--- src/rtl/argmax_13_32_if.sv ---
// Handshake bundle between the 13x32 fully connected layer, the argmax stage
// and the downstream result consumer.
//
// Signals:
//   input_valid / input_ready  element handshake (producer -> argmax)
//   input_data                 signed element, delivered in index order
//   output_valid / output_ready result handshake (argmax -> consumer)
//   output_data                signed maximum of the vector
//   output_index               index of that maximum
//
// Modports:
//   slave  - the argmax stage itself
//   master - the environment driving elements and consuming results
interface argmax_13_32_if #(
  parameter int DATA_W = 32,
  parameter int IDX_W  = 4
);
  logic                     input_valid;
  logic                     input_ready;
  logic signed [DATA_W-1:0] input_data;
  logic                     output_valid;
  logic                     output_ready;
  logic signed [DATA_W-1:0] output_data;
  logic [IDX_W-1:0]         output_index;

  modport slave (
    input  input_valid, input_data, output_ready,
    output input_ready, output_valid, output_data, output_index
  );

  modport master (
    output input_valid, input_data, output_ready,
    input  input_ready, output_valid, output_data, output_index
  );
endinterface

--- src/rtl/argmax_13_32.sv ---
// Streaming argmax over 13-element vectors of signed 32-bit values.
// Consumes one element per input handshake and, after the 13th element,
// presents the maximum value and its index (lowest index wins on ties).
// The result sits in its own register, so the following vector can
// accumulate while the previous result waits for the consumer; only the
// last element of that next vector is stalled until the result drains.
//
// Ports:
//   clk    rising-edge clock
//   reset  asynchronous, active-low reset
//   bus    argmax_13_32_if.slave handshake bundle (see interface header)
module argmax_13_32 #(
  parameter int DATA_W = 32
) (
  input  logic           clk,
  input  logic           reset,
  argmax_13_32_if.slave  bus
);
  localparam int M    = 13;
  localparam int LOGM = $clog2(M);
  localparam logic [LOGM-1:0] LAST_IDX = LOGM'(M - 1);

  // Running state for the vector currently streaming in
  logic [LOGM-1:0]          r_cnt;
  logic signed [DATA_W-1:0] r_cur_max;
  logic [LOGM-1:0]          r_cur_idx;

  // Result register, independent from the running state
  logic                     r_out_valid;
  logic signed [DATA_W-1:0] r_out_data;
  logic [LOGM-1:0]          r_out_idx;

  logic                     w_first;
  logic                     w_last;
  logic                     w_in_ready;
  logic                     w_in_acc;
  logic                     w_out_acc;
  logic                     w_take;
  logic signed [DATA_W-1:0] w_in_data;
  logic signed [DATA_W-1:0] w_nxt_max;
  logic [LOGM-1:0]          w_nxt_idx;

  function automatic logic is_greater(input logic signed [DATA_W-1:0] a,
                                      input logic signed [DATA_W-1:0] b);
    return a > b;
  endfunction

  assign w_in_data = bus.input_data;
  assign w_first   = (r_cnt == '0);
  assign w_last    = (r_cnt == LAST_IDX);

  // Only the last element has to wait: it is the one that overwrites the
  // result register. Combinational from output_ready so a draining result
  // and a new last element can both handshake in the same cycle.
  assign w_in_ready = !(w_last && r_out_valid && !bus.output_ready);
  assign w_in_acc   = bus.input_valid && w_in_ready;
  assign w_out_acc  = r_out_valid && bus.output_ready;

  // Strict compare keeps the earliest index on ties; element 0 always loads.
  assign w_take    = w_first || is_greater(w_in_data, r_cur_max);
  assign w_nxt_max = w_take ? w_in_data : r_cur_max;
  assign w_nxt_idx = w_first ? '0 : (w_take ? r_cnt : r_cur_idx);

  always_ff @(posedge clk or negedge reset) begin
    if (!reset) begin
      r_cnt     <= '0;
      r_cur_max <= '0;
      r_cur_idx <= '0;
    end else if (w_in_acc) begin
      r_cnt     <= w_last ? '0 : r_cnt + LOGM'(1);
      r_cur_max <= w_nxt_max;
      r_cur_idx <= w_nxt_idx;
    end
  end

  // A new result wins over a simultaneous drain, keeping output_valid high.
  always_ff @(posedge clk or negedge reset) begin
    if (!reset) begin
      r_out_valid <= 1'b0;
      r_out_data  <= '0;
      r_out_idx   <= '0;
    end else if (w_in_acc && w_last) begin
      r_out_valid <= 1'b1;
      r_out_data  <= w_nxt_max;
      r_out_idx   <= w_nxt_idx;
    end else if (w_out_acc) begin
      r_out_valid <= 1'b0;
    end
  end

  assign bus.input_ready  = w_in_ready;
  assign bus.output_valid = r_out_valid;
  assign bus.output_data  = r_out_data;
  assign bus.output_index = r_out_idx;
endmodule

--- src/flat_wrapper.sv ---
// flat-port wrapper written by rule: the top's interface ports become plain ports
module argmax_13_32_flat 
#(
  parameter int DATA_W = 32
)
  (clk, reset, bus_input_valid, bus_input_data, bus_output_ready, bus_input_ready, bus_output_valid, bus_output_data, bus_output_index);
  argmax_13_32_if #(.DATA_W(DATA_W)) bus_i ();
  input  logic clk;
  input  logic reset;
  input wire logic [$bits(bus_i.input_valid)-1:0] bus_input_valid;
  input wire logic [$bits(bus_i.input_data)-1:0] bus_input_data;
  input wire logic [$bits(bus_i.output_ready)-1:0] bus_output_ready;
  output wire logic [$bits(bus_i.input_ready)-1:0] bus_input_ready;
  output wire logic [$bits(bus_i.output_valid)-1:0] bus_output_valid;
  output wire logic [$bits(bus_i.output_data)-1:0] bus_output_data;
  output wire logic [$bits(bus_i.output_index)-1:0] bus_output_index;
  assign bus_i.input_valid = bus_input_valid;
  assign bus_i.input_data = bus_input_data;
  assign bus_i.output_ready = bus_output_ready;
  assign bus_input_ready = bus_i.input_ready;
  assign bus_output_valid = bus_i.output_valid;
  assign bus_output_data = bus_i.output_data;
  assign bus_output_index = bus_i.output_index;
  argmax_13_32 #(.DATA_W(DATA_W)) u_core (.clk(clk), .reset(reset), .bus(bus_i));
endmodule
--- config.mk ---
export PLATFORM = asap7
export DESIGN_NAME = argmax_13_32_flat
export DESIGN_NICKNAME = d
export VERILOG_FILES = /design/src/rtl/argmax_13_32_if.sv /design/src/rtl/argmax_13_32.sv /design/src/flat_wrapper.sv
export SDC_FILE = /design/constraint.sdc
export NUM_CORES = 1
export LEC_CHECK = 0
export BUFFER_PORTS_ARGS = -buffer_cell BUFx2_ASAP7_75t_R
export CAP_MARGIN = 30
export CORE_MARGIN = 2.5
export CORE_UTILIZATION = 59
export CORNER = BC
export DETAILED_ROUTE_END_ITERATION = 6
export MAX_ROUTING_LAYER = M5
export PLACE_DENSITY = 0.83
export SLEW_MARGIN = 20
export SYNTH_ARGS = -nofsm -noshare
export SYNTH_HDL_FRONTEND = slang
export SYNTH_SLANG_ARGS = --single-unit
--- constraint.sdc ---
# times in ps, capacitances in fF
create_clock -name clk -period 300 [get_ports clk]
set_input_delay 45 -clock clk [delete_from_list [all_inputs] [get_ports clk]]
set_output_delay 45 -clock clk [all_outputs]
set_load 2 [all_outputs]
==> flow_summary_export.csv, run 1 <==
group,metric,value,unit
synth,yosys-top-cells-area,"DFFASRHQNx1 40%, AND4x1 9.0%, AOI221x1 6.7%",
synth,syn_inst,515,
sta,min_period_over_period,0.975,
worst_setup_path,critPathKind,"flop to flop",
status,status,"finished, final reports clean",
sta,setup-tns-final,0,ps
synth,yosys.cell_types.count,39,
grt,grt_first_pass_wirelength,2700,µm
synth,yosys.area_share.simple,0.224,
sta,fmaxAchievable,3.42,GHz
clock_tree,clock_path_buffers,2,
synth,synth-main-ff-cell,"DFFASRHQNx1",
clock_tree,hold_buffers,0,
clock_tree,numCtsBuffers,9,
worst_setup_path,rr_endpoint,"u_core.bus.output_data[9]$_DFFE_PN0P_",
flow_run,drv_cap,0,
drt,drt-total-wl,1740,µm
synth,synth_compound_area_frac,0.231,
sta,tightestPinTransition,110,ps
worst_setup_path,cp-end-kind,"flop",
synth,avgSynthCellArea,0.143,µm²
grt,overflow,0,
clock_tree,tritoncts,"done",
worst_setup_path,rr_worst_depth,8,
placed_design,numPortBuffers,73,
final_layout,layout-drive-gt1-share,0.297,
final_layout,fin_nets,692,
synth,synth_comb_area_leader,"compound AO/OA/AOI/OAI gates",
die,dieArea,261,µm²
sta,final.setup.worst_slack,7.41,ps
synth,synth_top_cell_by_area,"DFFASRHQNx1",
drt,vias_per_cell,7.58,
sta,max_slew_margin,0.656,
worst_setup_path,startpoint_type,"flop",
synth,yosys_warnings,1,
sta,setup_viol,0,
drt,drtIter0Drc,169,
worst_setup_path,reg2reg_from,"u_core.r_cur_max[28]$_DFFE_PN0P_",
worst_setup_path,reg2reg_slack,7,ps
grt,grt_pass1_vias,5294,
sta,skew,3.12,ps
placed_design,dp_hpwl,1260,µm
worst_setup_path,critical_path_peak_fanout,53,
clock_tree,cts_setup_buffers,0,
synth,synth-seq-cells,77,
final_layout,areaGrowthSynthToFinish,16.5,%
clock_tree,clkTransAtPathRegs,18,ps
die,boundaryPins,74,
die,die_w,16.2,µm
sta,rsz0062_at_grt,"false",
final_layout,fillers,634,
pwr,ir_drop,0.0123,V
drt,ant_nets,0,
synth,synth_adder_area_share,0.00357,
worst_hold_path,hold_path.class,"primary input to asynchronous set/reset pin",
die,die_h,16.2,µm
synth,synth_common_cells,"77 x DFFASRHQNx1, 77 x INVx1, 65 x AND4x1, 30 x AOI21x1, 28 x AND3x1",
worst_setup_path,endpoint,"u_core.bus.output_data[9]$_DFFE_PN0P_",
worst_setup_path,cp.required,343,ps
final_layout,antenna_cells,0,
die,rows,40,
grt,grt.total_usage,0.102,
sta,finalCriticalPeriod,293,ps
clock_tree,clk_latency,48,ps
pwr,total_power,0.00237,W
synth,async_flop_share,1.00,
grt,grt_max_degree,57,
synth,yosysTopAreaCellShare,0.397,
pwr,powerDensity,27700,mW/mm²
drt,drc,0,
pwr,power.leakage,43.8,nW
synth,yosysSeqAreaShare,0.397,
final_layout,post-route-util,0.713,
sta,slew_viol_final,0,
clock_tree,cts_sinks,77,
placed_design,post-place-ws,11.6,ps
clock_tree,cts-root-buf,"BUFx4",
clock_tree,cts_resized,0,
die,core-area,120,µm²
placed_design,place_congestion,0.661,
synth,yosys.area_share.xor_xnor,0.0513,
worst_setup_path,cp.arrival,335,ps
die,start_util,0.612,
clock_tree,cts_max_level,3,
worst_setup_path,timing.critical_path.from,"u_core.r_cur_max[28]$_DFFE_PN0P_",
sta,hold_violations,0,
drt,vias,5620,
drt,drt-pass1-iter-count,4,
drt,routedWlPerCell,2.35,µm
synth,synth.cell_area,73.5,µm²
## layer usage
| metal | share of wire | up-vias | global-route usage | wire length, µm |
|---|---|---|---|---|
| M3 | 0.51 | 425 | 0.165 | 895 |
| M1 | - | 2037 | - | - |
| M4 | 0.12 | 82 | 0.0283 | 208 |
| M6 | 0 | 0 | - | 0 |
| M7 | 0 | - | - | 0 |
| M5 | 0.050 | 0 | 0.0315 | 87 |
| M2 | 0.32 | 3076 | 0.157 | 548 |
## layout by cell type (no fill, tap or decap), drive strengths merged, types with 4 or more instances in the layout
master     synthesis  layout
AO21              28      28
OR2               22      22
AND5               7       7
INV               77      77
AOI21             30      30
DFFASRHQN         77      77
AOI221            24      24
BUF               40     110
TIEHI              1      77
XOR2              21      21
AND4              65      65
OA21               4       4
AND3              28      28
AO22               8       8
AND2              11      11
NAND2             25      25
OA211             18      18
## how the worst min path moves through the flow
stage                                                from                                    end  slack (ps)  cells after the start
after floorplan                                     reset  u_core.bus.output_data[0]$_DFFE_PN0P_          28                      0
after detailed placement  u_core.r_cur_idx[3]$_DFFE_PN0P_        u_core.r_cur_idx[3]$_DFFE_PN0P_          39                      1
final                                               reset       u_core.r_cur_max[19]$_DFFE_PN0P_           8                      1
after global placement    u_core.r_cur_idx[3]$_DFFE_PN0P_        u_core.r_cur_idx[3]$_DFFE_PN0P_          37                      1
after global routing                                reset       u_core.r_cur_max[19]$_DFFE_PN0P_           7                      1
after CTS                                           reset       u_core.r_cur_max[20]$_DFFE_PN0P_          10                      1
## final cells by class
class	count	area, µm²	share of cell area
multi-input cells	320	37.5	0.438
flip-flops and latches	77	29.2	0.341
repair buffers	94	7.45	0.0870
inverters	77	3.37	0.0393
tie cells	77	3.37	0.0393
clock buffers	16	2.43	0.0284
well taps	80	2.33	0.0272
## metrics by stage
step                      instance area (µm²)  hold slack, ps  instances
after floorplan                          76.9            28.1        591
after global routing                     85.7            6.72        741
final                                    85.7            7.74        741
after detailed placement                 83.2            38.6        725
after global placement                   83.2            37.3        725
after CTS                                85.7            10.3        741
## registers in the layout, indices dropped and copies added (netlist names)
name,cells
u_core.bus.output_index,4
u_core.r_cur_idx,4
u_core.r_cnt,4
u_core.r_cur_max,32
u_core.bus.output_valid,1
u_core.bus.output_data,32
## power breakdown
group          internal (W)  leakage (nW)  switching (W)  total [W]
sequential         0.000664          9.39       0.000209   0.000873
combinational      0.000543          32.3       0.000608    0.00115
clock              0.000213          2.13       0.000135   0.000347
## cell families after synthesis
kind of cell | count (synthesis)
flip-flops | 77
buffers and inverters | 117
AND/OR/NAND/NOR | 166
AO/OA/AOI/OAI | 129
adder cells (fa/ha/maj) | 2
XOR/XNOR | 23
other | 1
## worst max-delay path, cell delays in order (launching register included)
cell and delay, ps:
DFFASRHQNx1 58, XOR2x1 20, AND4x1 26, AND5x1 33
AND4x1 29, OAI22x1 23, BUFx6f 33, AO21x1 25
OA211x2 25
Note: power is estimated with default switching activity, not from simulation.
==> inputs of run 2 (changes only) <==
--- a/config.mk
+++ b/config.mk
@@ -13,6 +13,7 @@
 export DETAILED_ROUTE_END_ITERATION = 6
 export MAX_ROUTING_LAYER = M5
 export PLACE_DENSITY = 0.83
+export SETUP_SLACK_MARGIN = 50.0
 export SLEW_MARGIN = 20
 export SYNTH_ARGS = -nofsm -noshare
 export SYNTH_HDL_FRONTEND = slang
==> run 2 against run 1 <==
Effect of this change: routed wire length is 13% higher; combinational power grew 36%; clock skew up 0.092 ps; setup slack gained 17 ps; clock power about the same; global-route usage grew 0.90 points; sequential power shrank 2.7%; utilization grew 6.5 points; die area did not move; largest cell class unchanged; largest power group unchanged.
==> flow_summary_export.csv, run 2 (synthesized netlist as in run 1, its figures left out) <==
group,metric,value,unit
die,rows,40,
worst_setup_path,path_cells,"AO22x1 -> OA211x2 -> AO221x1 -> AO222x2 -> AO211x2 -> BUFx3 -> BUFx12f -> AO21x1 -> OA211x2",
sta,skew,3.21,ps
final_layout,layout-drive-gt1-share,0.352,
worst_setup_path,critical_path.slowest_cell,"DFFASRHQNx1",
clock_tree,hold_buffers,0,
worst_setup_path,cp.required,343,ps
sta,finalCriticalPeriod,275,ps
drt,drt-total-wl,1970,µm
clock_tree,clk_latency,47,ps
sta,hold_violations,0,
die,core-area,120,µm²
final_layout,fin_nets,746,
final_layout,fillers,481,
placed_design,numPortBuffers,73,
grt,grt_pass1_vias,5487,
pwr,total_power,0.00276,W
pwr,clkPwrFrac,0.126,
sta,max_slew_margin,0.634,
sta,setup-tns-final,0,ps
worst_setup_path,cp-end-kind,"flop",
drt,vias,6152,
final_layout,areaGrowthSynthToFinish,27.1,%
clock_tree,tritoncts,"done",
worst_setup_path,cp.arrival,318,ps
drt,ant_nets,0,
clock_tree,numCtsBuffers,9,
clock_tree,clock_path_buffers,2,
pwr,ir_drop,0.0131,V
worst_setup_path,critPathKind,"flop to flop",
final_layout,antenna_cells,0,
drt,drtIter0Drc,167,
die,boundaryPins,74,
sta,tightestPinTransition,117,ps
grt,grt_first_pass_wirelength,2940,µm
flow_run,drv_cap,0,
sta,whs,12.3,ps
drt,routedWlPerCell,2.47,µm
clock_tree,cts_sinks,77,
pwr,powerDensity,29500,mW/mm²
pwr,pwr-share-seq,0.308,
grt,overflow,0,
drt,drc,0,
grt,grt_max_degree,78,
worst_setup_path,startpoint_type,"flop",
sta,slew_viol_final,0,
placed_design,place_congestion,0.657,
clock_tree,cts-root-buf,"BUFx4",
worst_setup_path,crit_family,"compound AO/OA/AOI/OAI gates",
sta,min_period_over_period,0.918,
pwr,power.leakage,52.6,nW
status,status,"finished, final reports clean",
clock_tree,cts_max_level,3,
placed_design,dp_hpwl,1220,µm
placed_design,dp.cells,721,
pwr,switchingPower,0.00106,W
worst_setup_path,path_buf_inv,2,
die,die_w,16.2,µm
drt,drt-pass1-iter-count,4,
pwr,intPower,0.00170,W
clock_tree,clkTransAtPathRegs,18,ps
worst_hold_path,hold_path.class,"primary input to asynchronous set/reset pin",
final_layout,stdcell_count,795,
worst_setup_path,slowest_delay,53,ps
final_layout,final_cell_mix,"77 x INVx1, 77 x DFFASRHQNx1, 77 x TIEHIx1, 73 x BUFx2, 65 x AND4x1",
sta,fmaxAchievable,3.63,GHz
pwr,p_comb_frac,0.566,
grt,grt.total_usage,0.111,
die,start_util,0.612,
drt,vias_per_cell,7.74,
pwr,switching_share,0.383,
worst_setup_path,critical_path_peak_fanout,24,
worst_setup_path,cpMostUsedCell,"OA211x2",
die,dieArea,261,µm²
final_layout,post-route-util,0.778,
sta,setup_viol,0,
die,die_h,16.2,µm
sta,rsz0062_at_grt,"true",
## run 2: per-stage QoR
step | setup WS (ps) | instance area (µm²)
floorplan | 36.6 | 77.2
global placement | 25.2 | 83.1
detailed placement | 21.1 | 83.1
CTS | 31.4 | 90.4
global route | 19.3 | 93.5
finish | 24.6 | 93.5
## run 2: final timing paths
path	start	to	slack (ps)	cells past startpoint
worst min register to register	u_core.r_cur_idx[3]$_DFFE_PN0P_	u_core.r_cur_idx[3]$_DFFE_PN0P_	39	1
worst min-delay path	reset	u_core.bus.output_index[2]$_DFFE_PN0P_	12	2
worst max register to register	u_core.r_cur_max[12]$_DFFE_PN0P_	u_core.bus.output_data[26]$_DFFE_PN0P_	25	9
worst max-delay path	u_core.r_cur_max[12]$_DFFE_PN0P_	u_core.bus.output_data[26]$_DFFE_PN0P_	25	9
max in group asynchronous	reset	u_core.r_cur_max[11]$_DFFE_PN0P_	250	2
min in group clk	bus_output_ready	u_core.bus.output_valid$_DFFE_PN0P_	14	3
## run 2: per-layer routing
layer | vias up | routed length [µm] | global-route usage
M3 | 628 | 1030 | 0.183
M2 | 3312 | 559 | 0.174
M5 | 0 | 75 | 0.0255
M7 | - | 0 | -
M4 | 67 | 305 | 0.0311
M6 | 0 | 0 | -
M1 | 2145 | - | -
## run 2: power groups by stage
stage	sequential (W)	combinational, W	clock [W]
floorplan	0.000844	0.000980	0
global placement	0.000874	0.00112	0
detailed placement	0.000881	0.00114	0
CTS	0.000845	0.00140	0.000347
global route	0.000860	0.00161	0.000360
finish	0.000849	0.00156	0.000347
## run 2: final cells by class
cell class	instances	area, µm²	share of cell area
clock buffer	16	2.43	0.0260
inverter	77	3.37	0.0360
multi-input combinational	320	37.8	0.404
sequential	77	29.2	0.312
tap	80	2.33	0.0250
tie	77	3.37	0.0360
timing repair buffer	148	15.0	0.161
## run 2: what timing repair did
action,4_1_cts,5_1_grt
endpoints found under the hold margin,0,0
setup endpoints to repair,71,72
setup buffers,34,15
gates cloned,4,5
pin swaps,28,20
gates resized for setup,24,20
==> inputs of run 3 (changes only) <==
--- a/config.mk
+++ b/config.mk
@@ -8,11 +8,11 @@
 export BUFFER_PORTS_ARGS = -buffer_cell BUFx2_ASAP7_75t_R
 export CAP_MARGIN = 30
 export CORE_MARGIN = 2.5
-export CORE_UTILIZATION = 59
+export CORE_UTILIZATION = 63
 export CORNER = BC
 export DETAILED_ROUTE_END_ITERATION = 6
 export MAX_ROUTING_LAYER = M5
-export PLACE_DENSITY = 0.83
+export PLACE_DENSITY = 0.87
 export SETUP_SLACK_MARGIN = 50.0
 export SLEW_MARGIN = 20
 export SYNTH_ARGS = -nofsm -noshare
==> constraint.sdc (replaced) <==
# times in ps, capacitances in fF
create_clock -name clk -period 320 [get_ports clk]
set_input_delay 48 -clock clk [delete_from_list [all_inputs] [get_ports clk]]
set_output_delay 48 -clock clk [all_outputs]
set_load 2 [all_outputs]
==> run 3 against run 2 <==
Effect of this change: clock skew up 0.26 ps; cell area down 4.5%; total power down 16%; critical path type unchanged; largest cell class unchanged; largest power group unchanged.
==> flow_summary_export.csv, run 3 (synthesized netlist as in run 1, its figures left out) <==
group,metric,value,unit
status,status,"finished, final reports clean",
sta,setup-tns-final,0,ps
grt,grt_pass1_vias,5221,
sta,tightestPinTransition,190,ps
placed_design,numPortBuffers,73,
worst_setup_path,cp-end-kind,"flop",
drt,drtIter0Drc,186,
die,die_w,15.8,µm
sta,fmaxAchievable,3.72,GHz
drt,wl_m4,243,µm
clock_tree,clock_path_buffers,2,
drt,vias_per_cell,7.55,
final_layout,fin_nets,726,
worst_setup_path,path_buf_inv,1,
grt,grt_max_degree,50,
worst_setup_path,cp.required,363,ps
worst_setup_path,cpMostUsedCell,"OA211x2",
sta,whs,18.4,ps
final_layout,final_cell_mix,"77 x INVx1, 77 x BUFx2, 77 x DFFASRHQNx1, 77 x TIEHIx1, 65 x AND4x1",
die,core-area,113,µm²
placed_design,dp_hpwl,1190,µm
sta,min_period_over_period,0.840,
drt,drc,0,
worst_setup_path,crit_family,"compound AO/OA/AOI/OAI gates",
die,die_h,15.8,µm
grt,grt.total_usage,0.107,
pwr,ir_drop,0.0101,V
worst_setup_path,path_cells,"AO22x1 -> OA211x2 -> AO221x1 -> AO222x2 -> AO211x2 -> BUFx4f -> AO21x1 -> OA211x2",
placed_design,place_congestion,0.609,
drt,drt-total-wl,1750,µm
worst_setup_path,startpoint_type,"flop",
clock_tree,cts_sinks,77,
sta,setup_viol,0,
pwr,power.leakage,47.1,nW
final_layout,layout-drive-gt1-share,0.334,
drt,ant_nets,0,
sta,max_slew_margin,0.407,
pwr,powerDensity,26000,mW/mm²
die,start_util,0.650,
flow_run,drv_cap,0,
final_layout,areaGrowthSynthToFinish,21.4,%
clock_tree,cts_max_level,3,
worst_setup_path,critPathKind,"flop to flop",
die,dieArea,250,µm²
sta,rsz0062_at_grt,"true",
drt,dr_wl_m3,898,µm
die,rows,39,
clock_tree,hold_buffers,0,
worst_setup_path,critical_path.slowest_cell,"DFFASRHQNx1",
clock_tree,clk_latency,47,ps
clock_tree,clkTransAtPathRegs,17,ps
final_layout,antenna_cells,0,
sta,slew_viol_final,0,
clock_tree,tritoncts,"done",
grt,overflow,0,
worst_setup_path,cp.arrival,312,ps
sta,finalCriticalPeriod,269,ps
sta,hold_violations,0,
clock_tree,numCtsBuffers,9,
worst_setup_path,critical_path_peak_fanout,20,
clock_tree,cts-root-buf,"BUFx4",
sta,skew,3.47,ps
worst_hold_path,hold_path.class,"primary input to flop",
grt,grt_first_pass_wirelength,2710,µm
die,boundaryPins,74,
drt,wl_m2,543,µm
worst_setup_path,slowest_delay,50,ps
drt,vias,5833,
drt,drt-pass1-iter-count,4,
drt,routedWlPerCell,2.26,µm
run 3: cell types whose count changed in the layout (fill, tap and decap cells not counted):
cell     delta
AO22x1      +1
AO22x2      -1
BUFx12      -4
BUFx12f     -8
BUFx2       +4
BUFx3       -3
BUFx4       -1
BUFx4f      -2
BUFx6f      -7
NAND2x1     -1
NAND2x2     +2
run 3: report_power, final:
| part | internal [W] | switching, W | leakage (nW) |
|---|---|---|---|
| Clock | 0.000132 | 0.000122 | 1.39 |
| Combinational | 0.000634 | 0.000647 | 36.3 |
| Sequential | 0.000622 | 0.000160 | 9.39 |
run 3: cell type report:
cell class              instances  area (µm²)
clock buffers                  16        1.79
fillers                       514        23.9
inverters                      77        3.37
multi-input cells             321        38.0
flip-flops and latches         77        29.2
well taps                      78        2.27
tie cells                      77        3.37
repair buffers                127        11.3
run 3: worst reg2reg max path, stage delays in order (launching register included):
cell	delay (ps)
DFFASRHQNx1	50
AO22x1	23
OA211x2	27
AO221x1	24
AO222x2	35
AO211x2	33
BUFx4f	30
AO21x1	19
OA211x2	25
run 3: routing by layer:
| layer | part of all wire | track usage |
|---|---|---|
| M2 | 0.31 | 0.176 |
| M5 | 0.037 | 0.0244 |
| M4 | 0.14 | 0.0256 |
| M6 | 0 | - |
| M7 | 0 | - |
| M3 | 0.51 | 0.173 |
run 3: path summary, 6_finish.rpt:
check / startpoint / to / slack (ps) / cells past startpoint
worst min register to register: u_core.r_cur_idx[3]$_DFFE_PN0P_ / u_core.r_cur_idx[3]$_DFFE_PN0P_ / 38 / 1
worst min-delay path: bus_output_ready / u_core.bus.output_valid$_DFFE_PN0P_ / 18 / 3
worst max-delay path: u_core.r_cur_max[12]$_DFFE_PN0P_ / u_core.bus.output_data[16]$_DFFE_PN0P_ / 51 / 8
max in group asynchronous: reset / u_core.bus.output_data[15]$_DFFE_PN0P_ / 196 / 2
worst max register to register: u_core.r_cur_max[12]$_DFFE_PN0P_ / u_core.bus.output_data[16]$_DFFE_PN0P_ / 51 / 8
min in group asynchronous: reset / u_core.bus.output_data[20]$_DFFE_PN0P_ / 24 / 1
run 3: through the flow:
stage / worst slack [ps] / power (W) / cells / area, µm² / util
after global routing: 47.7 / 0.00239 / 773 / 89.3 / 0.789
after detailed placement: 19.7 / 0.00187 / 720 / 83.0 / 0.734
after global placement: 23.1 / 0.00185 / 720 / 83.0 / 0.734
after floorplan: 54.4 / 0.00170 / 591 / 76.9 / -
after CTS: 48.7 / 0.00224 / 763 / 87.8 / 0.776
final: 51.3 / 0.00232 / 773 / 89.3 / 0.789
run 3: what timing repair did:
item                       4_1_cts  5_1_grt
setup buffers                   25        9
pin swaps                       13        6
gates resized for setup         14        6
setup endpoints to repair       70       68
gates cloned                     2        1
